## src/rtl/regfile_pkg.sv

```systemverilog
// Shared register-file types and sizes for the writeback path.
// The write arbiter and its clients import this package.
package regfile_pkg;

    localparam int REG_IDX_W = 4;
    localparam int DATA_W    = 16;
    localparam int NUM_REGS  = 1 << REG_IDX_W;

    typedef logic [REG_IDX_W-1:0] reg_idx_t;
    typedef logic [DATA_W-1:0]    reg_data_t;

endpackage

```

## src/rtl/rr_arbiter.sv

```systemverilog
// Round-robin arbiter. The search starts at rr_ptr, and the pointer moves just past
// the winner whenever a grant is issued.
module rr_arbiter #(
    parameter int N = 3
) (
    input  logic                 clk,
    input  logic                 rst,
    input  logic [N-1:0]         req,
    input  logic                 en,
    output logic [N-1:0]         gnt,
    output logic [$clog2(N)-1:0] gnt_idx
);

    localparam int IDX_W = $clog2(N);

    logic [IDX_W-1:0] rr_ptr_q;
    logic [IDX_W-1:0] rr_ptr_d;
    logic             found;
    int               cand;

    // The first requester found at or after rr_ptr wins.
    always_comb begin
        gnt     = '0;
        gnt_idx = '0;
        found   = 1'b0;
        cand    = 0;
        for (int k = 0; k < N; k++) begin
            cand = (int'(rr_ptr_q) + k) % N;
            if (en && !found && req[cand]) begin
                found     = 1'b1;
                gnt[cand] = 1'b1;
                gnt_idx   = IDX_W'(cand);
            end
        end
    end

    always_comb begin
        rr_ptr_d = rr_ptr_q;
        if (found) begin
            rr_ptr_d = (int'(gnt_idx) == N - 1) ? '0 : gnt_idx + 1'b1;
        end
    end

    always_ff @(posedge clk) begin
        if (rst) begin
            rr_ptr_q <= '0;
        end else begin
            rr_ptr_q <= rr_ptr_d;
        end
    end

endmodule

```

## src/rtl/regfile_write_arbiter.sv

```systemverilog
// Shares the single register-file write port among NREQ writeback sources.
// It grants one source at a time in round-robin order and drives a registered write stage.
module regfile_write_arbiter #(
    parameter int NREQ      = 3,
    parameter int REG_IDX_W = regfile_pkg::REG_IDX_W,
    parameter int DATA_W    = regfile_pkg::DATA_W
) (
    input  logic                      clk,
    input  logic                      rst,
    input  logic [NREQ-1:0]           req_valid,
    input  logic [NREQ*REG_IDX_W-1:0] req_reg,
    input  logic [NREQ*DATA_W-1:0]    req_data,
    output logic [NREQ-1:0]           req_ready,
    input  logic                      wr_stall,
    output logic                      wr_en,
    output logic [REG_IDX_W-1:0]      wr_reg,
    output logic [DATA_W-1:0]         wr_data,
    output logic [$clog2(NREQ)-1:0]   wr_src
);

    localparam int SRC_W = $clog2(NREQ);

    logic                 free;
    logic                 grant_en;
    logic [NREQ-1:0]      gnt;
    logic [SRC_W-1:0]     gnt_idx;
    logic [REG_IDX_W-1:0] req_reg_arr  [NREQ];
    logic [DATA_W-1:0]    req_data_arr [NREQ];

    logic                 wr_en_q,   wr_en_d;
    logic [REG_IDX_W-1:0] wr_reg_q,  wr_reg_d;
    logic [DATA_W-1:0]    wr_data_q, wr_data_d;
    logic [SRC_W-1:0]     wr_src_q,  wr_src_d;

    always_comb begin
        for (int i = 0; i < NREQ; i++) begin
            req_reg_arr[i]  = req_reg[i*REG_IDX_W +: REG_IDX_W];
            req_data_arr[i] = req_data[i*DATA_W +: DATA_W];
        end
    end

    // The output slot accepts a new write when it is empty or when its current write retires this cycle.
    assign free     = !wr_en_q || !wr_stall;
    assign grant_en = free && !rst;

    rr_arbiter #(
        .N(NREQ)
    ) u_arb (
        .clk     (clk),
        .rst     (rst),
        .req     (req_valid),
        .en      (grant_en),
        .gnt     (gnt),
        .gnt_idx (gnt_idx)
    );

    assign req_ready = gnt;

    always_comb begin
        wr_en_d   = wr_en_q;
        wr_reg_d  = wr_reg_q;
        wr_data_d = wr_data_q;
        wr_src_d  = wr_src_q;
        if (free) begin
            wr_en_d = |gnt;
        end
        if (|gnt) begin
            wr_reg_d  = req_reg_arr[gnt_idx];
            wr_data_d = req_data_arr[gnt_idx];
            wr_src_d  = gnt_idx;
        end
    end

    always_ff @(posedge clk) begin
        if (rst) begin
            wr_en_q   <= 1'b0;
            wr_reg_q  <= '0;
            wr_data_q <= '0;
            wr_src_q  <= '0;
        end else begin
            wr_en_q   <= wr_en_d;
            wr_reg_q  <= wr_reg_d;
            wr_data_q <= wr_data_d;
            wr_src_q  <= wr_src_d;
        end
    end

    assign wr_en   = wr_en_q;
    assign wr_reg  = wr_reg_q;
    assign wr_data = wr_data_q;
    assign wr_src  = wr_src_q;

    // A pending requester must keep its write stable until the arbiter accepts it.
    for (genvar g = 0; g < NREQ; g++) begin : g_hold_chk
        a_req_hold : assert property (@(posedge clk) disable iff (rst)
            (req_valid[g] && !req_ready[g]) |=>
            (req_valid[g]
             && $stable(req_reg[g*REG_IDX_W +: REG_IDX_W])
             && $stable(req_data[g*DATA_W +: DATA_W])));
    end

    a_ready_onehot : assert property (@(posedge clk) $onehot0(req_ready));

endmodule

```

## config.mk

```make
export PLATFORM = asap7
export DESIGN_NAME = regfile_write_arbiter
export DESIGN_NICKNAME = d
export VERILOG_FILES = /design/src/rtl/regfile_pkg.sv /design/src/rtl/rr_arbiter.sv /design/src/rtl/regfile_write_arbiter.sv
export SDC_FILE = /design/constraint.sdc
export NUM_CORES = 1
export LEC_CHECK = 0
export BUFFER_PORTS_ARGS = -buffer_cell BUFx2_ASAP7_75t_R
export CORE_MARGIN = 1.5
export CORE_UTILIZATION = 49
export CORNER = BC
export DETAILED_ROUTE_END_ITERATION = 12
export GPL_ROUTABILITY_DRIVEN = 0
export PLACE_DENSITY = 0.9
export SLEW_MARGIN = 0
export SYNTH_ARGS = -nofsm -noshare
export SYNTH_HDL_FRONTEND = slang
export SYNTH_SLANG_ARGS = --single-unit
```

## constraint.sdc

```tcl
# times in ps, capacitances in fF
create_clock -name clk -period 289 [get_ports clk]
set_clock_uncertainty 20 [all_clocks]
set_input_delay 57.8 -clock clk [delete_from_list [all_inputs] [get_ports clk]]
set_output_delay 57.8 -clock clk [all_outputs]
set_load 5 [all_outputs]
```

==> summary.txt, run 1 <==
Run status
  – Status: finished clean

Route
  – Wire per inst: roughly 1.8 um
  – Routed wire length: roughly 540 um
  – Via count: about 1800
  – First-iteration detailed-routing DRC count: 36
  – DR vias/cell: between 6 and 7
  – DRC viols: 0
  – Post-route ant nets: 0
  – Drt pass-1 iters: 2

Synth
  – Synth top area share: 0.334
  – Synth warn: 1
  – Post-synth top cells: DFFHQNx1, INVx1, AND2x2
  – Yosys top cell by area: DFFHQNx1
  – Ranking of synthesized cells by area: DFFHQNx1, AO22x2, AO22x1, AND2x2, AO21x1
  – Adder-Cell Fraction of Synth Area: 0
  – Synth async-reset ratio: 0
  – Dominant synthesized flop cell: DFFHQNx1
  – Yosys cell types: 22
  – Syn Nets: 232
  – Xor/xnor share of the synthesized area: 0
  – Synthesized instance count: 166
  – Mapped Area: 21.0 um2
  – Simple-Gate Fraction of Synth Area: 0.113
  – Post-synthesis compound-gate area fraction: 0.426
  – Syn Area/Cell: approximately 0.13 um2
  – #FFs+latches synth: 24
  – Largest family of logic cells by synthesized area: compound AO/OA/AOI/OAI gates
  – Post-synthesis sequential area ratio: 0.334

Finish
  – N_diodes: 0
  – Share of post-route cells with drive strength above 1: 0.594
  – Area Overhead vs Synth: 33.8%
  – Nets: about 320
  – Max FFs per register: 16
  – End-of-flow core utilization: 0.697

Setup path
  – Crit path to: req_ready[2]
  – Critical path's slowest cell: DFFHQNx1
  – Worst Path Required: 211 ps
  – Crit. Startpoint: u_arb.rr_ptr_q[1]
  – Worst Path Max Fanout: 13
  – Critical path class: register to output port
  – CP Capture Type: output port
  – R2R Path End: wr_data[7]
  – Worst path cell trace: INVx4 -> OA21x2 -> OAI22x1 -> AND3x2 -> BUFx2
  – Crit-path max cell delay: just under 60 ps
  – Startpoint class of the critical path: register
  – CP bufs+invs: 2
  – CP top delay family: flip-flops
  – Worst R2R Start: u_arb.rr_ptr_q[1]
  – Crit path DAT: 200 ps
  – Worst path depth: 5
  – R2R depth: 6
  – Reg2Reg Setup Slack: approximately 47 ps

Clock network
  – Root Driver: BUFx2
  – Worst skew pair latency: ~36 ps
  – CTS Hold Bufs: 0
  – Buffers from clock root to sink, at most: 2
  – Post-CTS sizing: 0
  – TritonCTS Sinks: 24
  – CTS tree: done
  – CTS clock-pin slew for the worst setup and hold paths: between 30 and 40 ps
  – TritonCTS buffer count: 3
  – H-tree level count: 1
  – Post-CTS Setup Inserts: 0

Die
  – FP Rows: 23
  – Die Y: around 9.5 um
  – Core footprint: between 40 and 50 um2
  – Initial Util: 0.521
  – IO Count: 92
  – Die Footprint: slightly above 90 um2
  – Die X: between 9 and 10 um

Timing
  – # setup viols final: 0
  – Total Neg Setup Slack: 0 ps
  – Min Tclk post-route: around 280 ps
  – RSZ-0062 raised after global routing: no
  – Slew margin rel.: 0.643
  – Worst-Margin Slew: between 100 and 150 ps
  – Endpoints failing hold: 0
  – FMAX: approximately 3.6 GHz
  – Final Cycle Share: 0.961
  – Slew Limit Fails: 0

Pwr
  – Maximum VDD drop: 4.01 mV
  – Power Density: 11700 nW/um2
  – Lkg Pwr: 15.3 nW
  – Total power: ~330 uW

GRT
  – Grt ovf: 0
  – Vias in the first global route: 1826
  – GR Util All Layers: 0.0731
  – First-pass GRT wire length: 832 um
  – Largest net degree at the start of global routing: 25

Placement
  – IO buf count: 91
  – Post-DP HPWL: 446 um

Worst hold path
  – Hold WC Path Type: input pin to register

Run
  – Max Cap Violations: 0
-- final cells by class --
type	instances	area, um2
Multi-Input combinational cell	101	11.3
Inverter	27	1.30
Sequential cell	24	7.00
Tap cell	46	1.34
Timing Repair Buffer	94	6.90
Fill cell	236	12.2
Clock buffer	3	0.219
-- metrics by stage --
stage	area, um2	setup WS (ps)	std cells	hold WS (ps)
after floorplan	21.0	75.0	166	18.8
after global placement	27.8	39.6	292	20.3
after detailed placement	27.8	37.4	292	20.0
after CTS	28.1	12.2	295	8.47
after global routing	28.1	5.56	295	7.74
final	28.1	11.4	295	8.27
-- worst min path at each step --
stage                      to  startpoint  slack [ps]  cells past startpoint
floorplan           wr_src[1]   wr_src[1]          19                      1
global placement    wr_src[1]   wr_src[1]          20                      1
detailed placement  wr_src[1]   wr_src[1]          20                      1
CTS                     wr_en         rst           8                      2
global route            wr_en         rst           8                      2
finish                  wr_en         rst           8                      2
-- layer usage --
metal	vias to the layer above	routed length, um	global-route usage	share of wire
M1	741	-	-	-
M2	898	180	0.137	0.33
M3	130	240	0.141	0.44
M4	77	39	0.0192	0.072
M5	0	83	0.0638	0.15
M6	0	0	0	0
M7	-	0	0	0
-- power by group --
part / internal, mW / leakage [nW] / switching, mW
clock: 0.0143 / 0.130 / 0.0372
combinational: 0.0624 / 11.4 / 0.0658
sequential: 0.144 / 3.84 / 0.00518
total: 0.221 / 15.3 / 0.108
-- logic make-up (layout without fill, tap and decap cells) --
| family | count (synthesis) | count (layout) |
|---|---|---|
| AOI/OAI and AO/OA | 74 | 74 |
| buffers and inverters | 41 | 124 |
| DFF | 24 | 24 |
| and+or+nand+nor | 27 | 27 |
-- cell usage in the layout (no fill, tap or decap), drive strengths merged --
master and count:
AO21 21, NAND2 1, AND3 1, INV 27, AO22 40, NOR2 1
AOI211 1, AOI21 5, DFFHQN 24, OA21 3, OAI22 1, BUF 97
OR2 1, AND2 23, OA211 1, OAI21 2
Note: power is estimated with default switching activity, not from simulation.
==> inputs of run 2 (changes only) <==
CORE_UTILIZATION = 27   (was 49)
PLACE_DENSITY = 0.58   (was 0.9)
RECOVER_POWER = 50   (was default)
==> run 2 against run 1 <==
Effect of this change: routed wire length up 11%; final area up 2.2%; critical path type unchanged; critical path depth unchanged; clock-buffer cell count up 1; via count down 2.5%; first-iteration DRC count up 11%; largest cell class unchanged; sequential power about the same; non-clock buffer count unchanged.
==> summary.txt, run 2 (same netlist as run 1, synthesis figures left out) <==
Route
  – DRC viols: 0
  – First-iteration detailed-routing DRC count: 40
  – Via count: 1800
  – DR vias/cell: between 5 and 6
  – Drt pass-1 iters: 3
  – Wire per inst: ~1.9 um
  – Post-route ant nets: 0
  – Routed wire length: roughly 600 um

Timing
  – Total Neg Setup Slack: 0 ps
  – Slew Limit Fails: 0
  – RSZ-0062 raised after global routing: no
  – Final hold slack: between 7 and 8 ps
  – Fin worst setup slack: around 13 ps
  – # setup viols final: 0
  – FMAX: between 3 and 4 GHz
  – Slew margin rel.: 0.634
  – Final Cycle Share: 0.955
  – Worst-Margin Slew: approximately 120 ps
  – Endpoints failing hold: 0
  – Min Tclk post-route: 276 ps

Finish
  – Area Overhead vs Synth: 36.8%
  – Max FFs per register: 16
  – N_diodes: 0
  – Nets: 317
  – Design area: 28.7 um2
  – Most frequent cells in the layout: BUFx2, INVx1, DFFHQNx1, AND2x2
  – Filler cell count in the final layout: slightly below 400
  – Most common library cell in the layout ignoring fill and taps: BUFx2
  – Share of post-route cells with drive strength above 1: 0.596
  – Post-Layout Cell Count: 314
  – End-of-flow core utilization: 0.379

Setup path
  – Worst Path Required: roughly 210 ps
  – Crit path DAT: slightly below 200 ps
  – Worst Path Max Fanout: 11
  – Critical path class: register to output port
  – Startpoint class of the critical path: register
  – CP Capture Type: output port

Placement
  – Placed insts: 310
  – IO buf count: 91
  – Post-DP HPWL: approximately 460 um
  – Pre-CTS setup slack: 35.0 ps
  – Placed cell area: 28.4 um2

Die
  – Core footprint: between 70 and 80 um2
  – Initial Util: 0.277
  – FP Rows: 32
  – Die Footprint: roughly 140 um2
  – Die X: 11.8 um
  – IO Count: 92
  – Die Y: around 12 um

Run
  – Max Cap Violations: 0

Clock network
  – Worst skew pair latency: 36 ps
  – CTS tree: done
  – Post-CTS Setup Inserts: 0
  – Root Driver: BUFx2
  – Post-CTS sizing: 0
  – Buffers from clock root to sink, at most: 2
  – CTS Hold Bufs: 0
  – TritonCTS buffer count: 3
  – TritonCTS Sinks: 24
  – H-tree level count: 1
  – CTS clock-pin slew for the worst setup and hold paths: roughly 30 ps

GRT
  – Grt ovf: 0
  – Largest net degree at the start of global routing: 25
  – Vias in the first global route: ~1800
  – First-pass GRT wire length: between 900 and 1000 um
  – GR Util All Layers: 0.0514

Pwr
  – Maximum VDD drop: about 2.8 mV
  – Power Density: about 12000 nW/um2
  – Lkg Pwr: between 15 and 20 nW
  – Total power: 340 uW

Worst hold path
  – Hold WC Path Type: input pin to register

Run status
  – Status: finished clean
==> run 2: changes by cell type in the layout (fill, tap and decap cells not counted), sizes merged <==
cell | before | now
BUF | 97 | 98
==> run 2: final timing paths <==
check                                        from           end  slack [ps]  depth (start not counted)
worst min-delay path                          rst         wr_en           8                          2
worst max register to register  u_arb.rr_ptr_q[1]    wr_data[2]          48                          6
worst min register to register          wr_src[1]     wr_src[1]          22                          1
worst max-delay path            u_arb.rr_ptr_q[1]  req_ready[2]          13                          5
==> run 2: report_power, final <==
part	leakage, nW	total (mW)	switching [mW]	internal, mW
clock	0.217	0.0621	0.0395	0.0225
combinational	11.4	0.129	0.0663	0.0623
sequential	3.84	0.149	0.00503	0.144
==> run 2: per-layer routing <==
metal / up-vias / track usage / wire length (um)
M1: 742 / - / -
M2: 902 / 0.113 / 239
M3: 125 / 0.0899 / 234
M4: 31 / 0.0347 / 95
M5: 0 / 0.0167 / 33
M6: 0 / 0 / 0
M7: - / 0 / 0
==> run 2: cell type report <==
class	count	area, um2	share of cell area
inverter	27	1.30	0.0452
sequential	24	7.00	0.244
multi-input combinational	101	11.3	0.394
tap	64	1.87	0.0651
clock buffer	4	0.335	0.0117
timing repair buffer	94	6.88	0.240
==> run 2: worst max-delay path, stage by stage (launching register included) <==
cell	delay [ps]
DFFHQNx1	59
INVx4	12
OA21x2	20
OAI22x1	10
AND3x2	33
BUFx2	25
==> inputs of run 3 (changes only) <==
clock period = 300 ps   (was 289 ps; I/O delays follow)
==> run 3 against run 2 <==
Effect of this change: critical path depth did not move; final cell count is the same; register-to-register slack better by 12 ps; non-clock buffer count did not move; flip-flop and latch count unchanged; sequential share of layout area did not move; die area unchanged; power fell by 3.6%; critical path type unchanged.
==> summary.txt, run 3 (same netlist as run 1, synthesis figures left out) <==
Route
  – Post-route ant nets: 0
  – Wire per inst: just under 2 um
  – Via count: roughly 1800
  – DRC viols: 0
  – DR vias/cell: 5.86
  – First-iteration detailed-routing DRC count: 33
  – Drt pass-1 iters: 2
  – Routed wire length: just over 600 um

GRT
  – GR Util All Layers: 0.0512
  – Grt ovf: 0
  – Vias in the first global route: between 1500 and 2000
  – First-pass GRT wire length: 908 um
  – Largest net degree at the start of global routing: 25

Finish
  – Filler cell count in the final layout: between 400 and 500
  – Most frequent cells in the layout: BUFx2, INVx1, DFFHQNx1, AND2x2
  – End-of-flow core utilization: 0.379
  – Max FFs per register: 16
  – Area Overhead vs Synth: 36.8%
  – Most common library cell in the layout ignoring fill and taps: BUFx2
  – Share of post-route cells with drive strength above 1: 0.596
  – N_diodes: 0
  – Design area: roughly 29 um2
  – Nets: roughly 320

Die
  – Die X: about 12 um
  – Initial Util: 0.277
  – FP Rows: 32
  – Die Footprint: between 100 and 150 um2
  – Die Y: roughly 12 um
  – IO Count: 92
  – Core footprint: roughly 76 um2

Clock network
  – Worst skew pair latency: around 36 ps
  – Buffers from clock root to sink, at most: 2
  – Root Driver: BUFx2
  – CTS Hold Bufs: 0
  – TritonCTS buffer count: 3
  – Post-CTS sizing: 0
  – Post-CTS Setup Inserts: 0
  – CTS tree: done
  – CTS clock-pin slew for the worst setup and hold paths: around 30 ps
  – TritonCTS Sinks: 24
  – H-tree level count: 1

Setup path
  – Crit path DAT: slightly below 200 ps
  – CP Capture Type: output port
  – Worst Path Required: roughly 220 ps
  – Startpoint class of the critical path: register
  – Worst Path Max Fanout: 9
  – Critical path class: register to output port

Run
  – Max Cap Violations: 0

Worst hold path
  – Hold WC Path Type: input pin to register

Timing
  – Slew Limit Fails: 0
  – Slew margin rel.: 0.631
  – Total Neg Setup Slack: 0 ps
  – Final Cycle Share: 0.919
  – RSZ-0062 raised after global routing: no
  – Endpoints failing hold: 0
  – Final hold slack: 9.74 ps
  – FMAX: 3.63 GHz
  – Min Tclk post-route: around 280 ps
  – Fin worst setup slack: between 20 and 25 ps
  – # setup viols final: 0
  – Worst-Margin Slew: around 120 ps

Pwr
  – Lkg Pwr: between 15 and 20 nW
  – Maximum VDD drop: 2.45 mV
  – Power Density: about 11000 nW/um2

Placement
  – Pre-CTS setup slack: 42.6 ps
  – Placed cell area: approximately 28 um2
  – Post-DP HPWL: approximately 460 um
  – IO buf count: 91

Run status
  – Status: finished clean
[run 3: cell counts in the layout (fill, tap and decap cells not counted)]
Identical to the previous run, type by type.
[run 3: worst paths after layout]
check	start	to	slack (ps)	cells after the start
worst min-delay path	rst	wr_en	10	2
worst max-delay path	u_arb.rr_ptr_q[1]	req_ready[2]	24	5
worst min register to register	wr_src[1]	wr_src[1]	22	1
worst max register to register	u_arb.rr_ptr_q[1]	wr_reg[2]	60	6
[run 3: area by class of cell]
class                      count  area [um2]  area share
tap                           64        1.87      0.0651
sequential                    24        7.00       0.244
timing repair buffer          94        6.88       0.240
inverter                      27        1.30      0.0452
multi-input combinational    101        11.3       0.394
clock buffer                   4       0.335      0.0117
[run 3: worst max-delay path, stage by stage (launching register included)]
cell and delay (ps):
DFFHQNx1 58, INVx4 12, OA21x2 20, OAI22x1 10, AND3x2 32, BUFx2 24
[run 3: metal layers]
metal / routed length (um) / global-route usage
M4: 89 / 0.0347
M7: 0 / 0
M3: 226 / 0.0864
M2: 254 / 0.116
M6: 0 / 0
M5: 37 / 0.0167
[run 3: report_power, final]
part | internal (mW) | total, mW | switching (mW)
Sequential | 0.139 | 0.144 | 0.00497
Clock | 0.0217 | 0.0594 | 0.0376
Combinational | 0.0600 | 0.124 | 0.0642
[run 3: stage by stage]
step | std cells | total power [mW]
global route | 314 | 0.340
detailed placement | 310 | 0.273
floorplan | 166 | 0.235
CTS | 314 | 0.331
finish | 314 | 0.327
global placement | 310 | 0.273
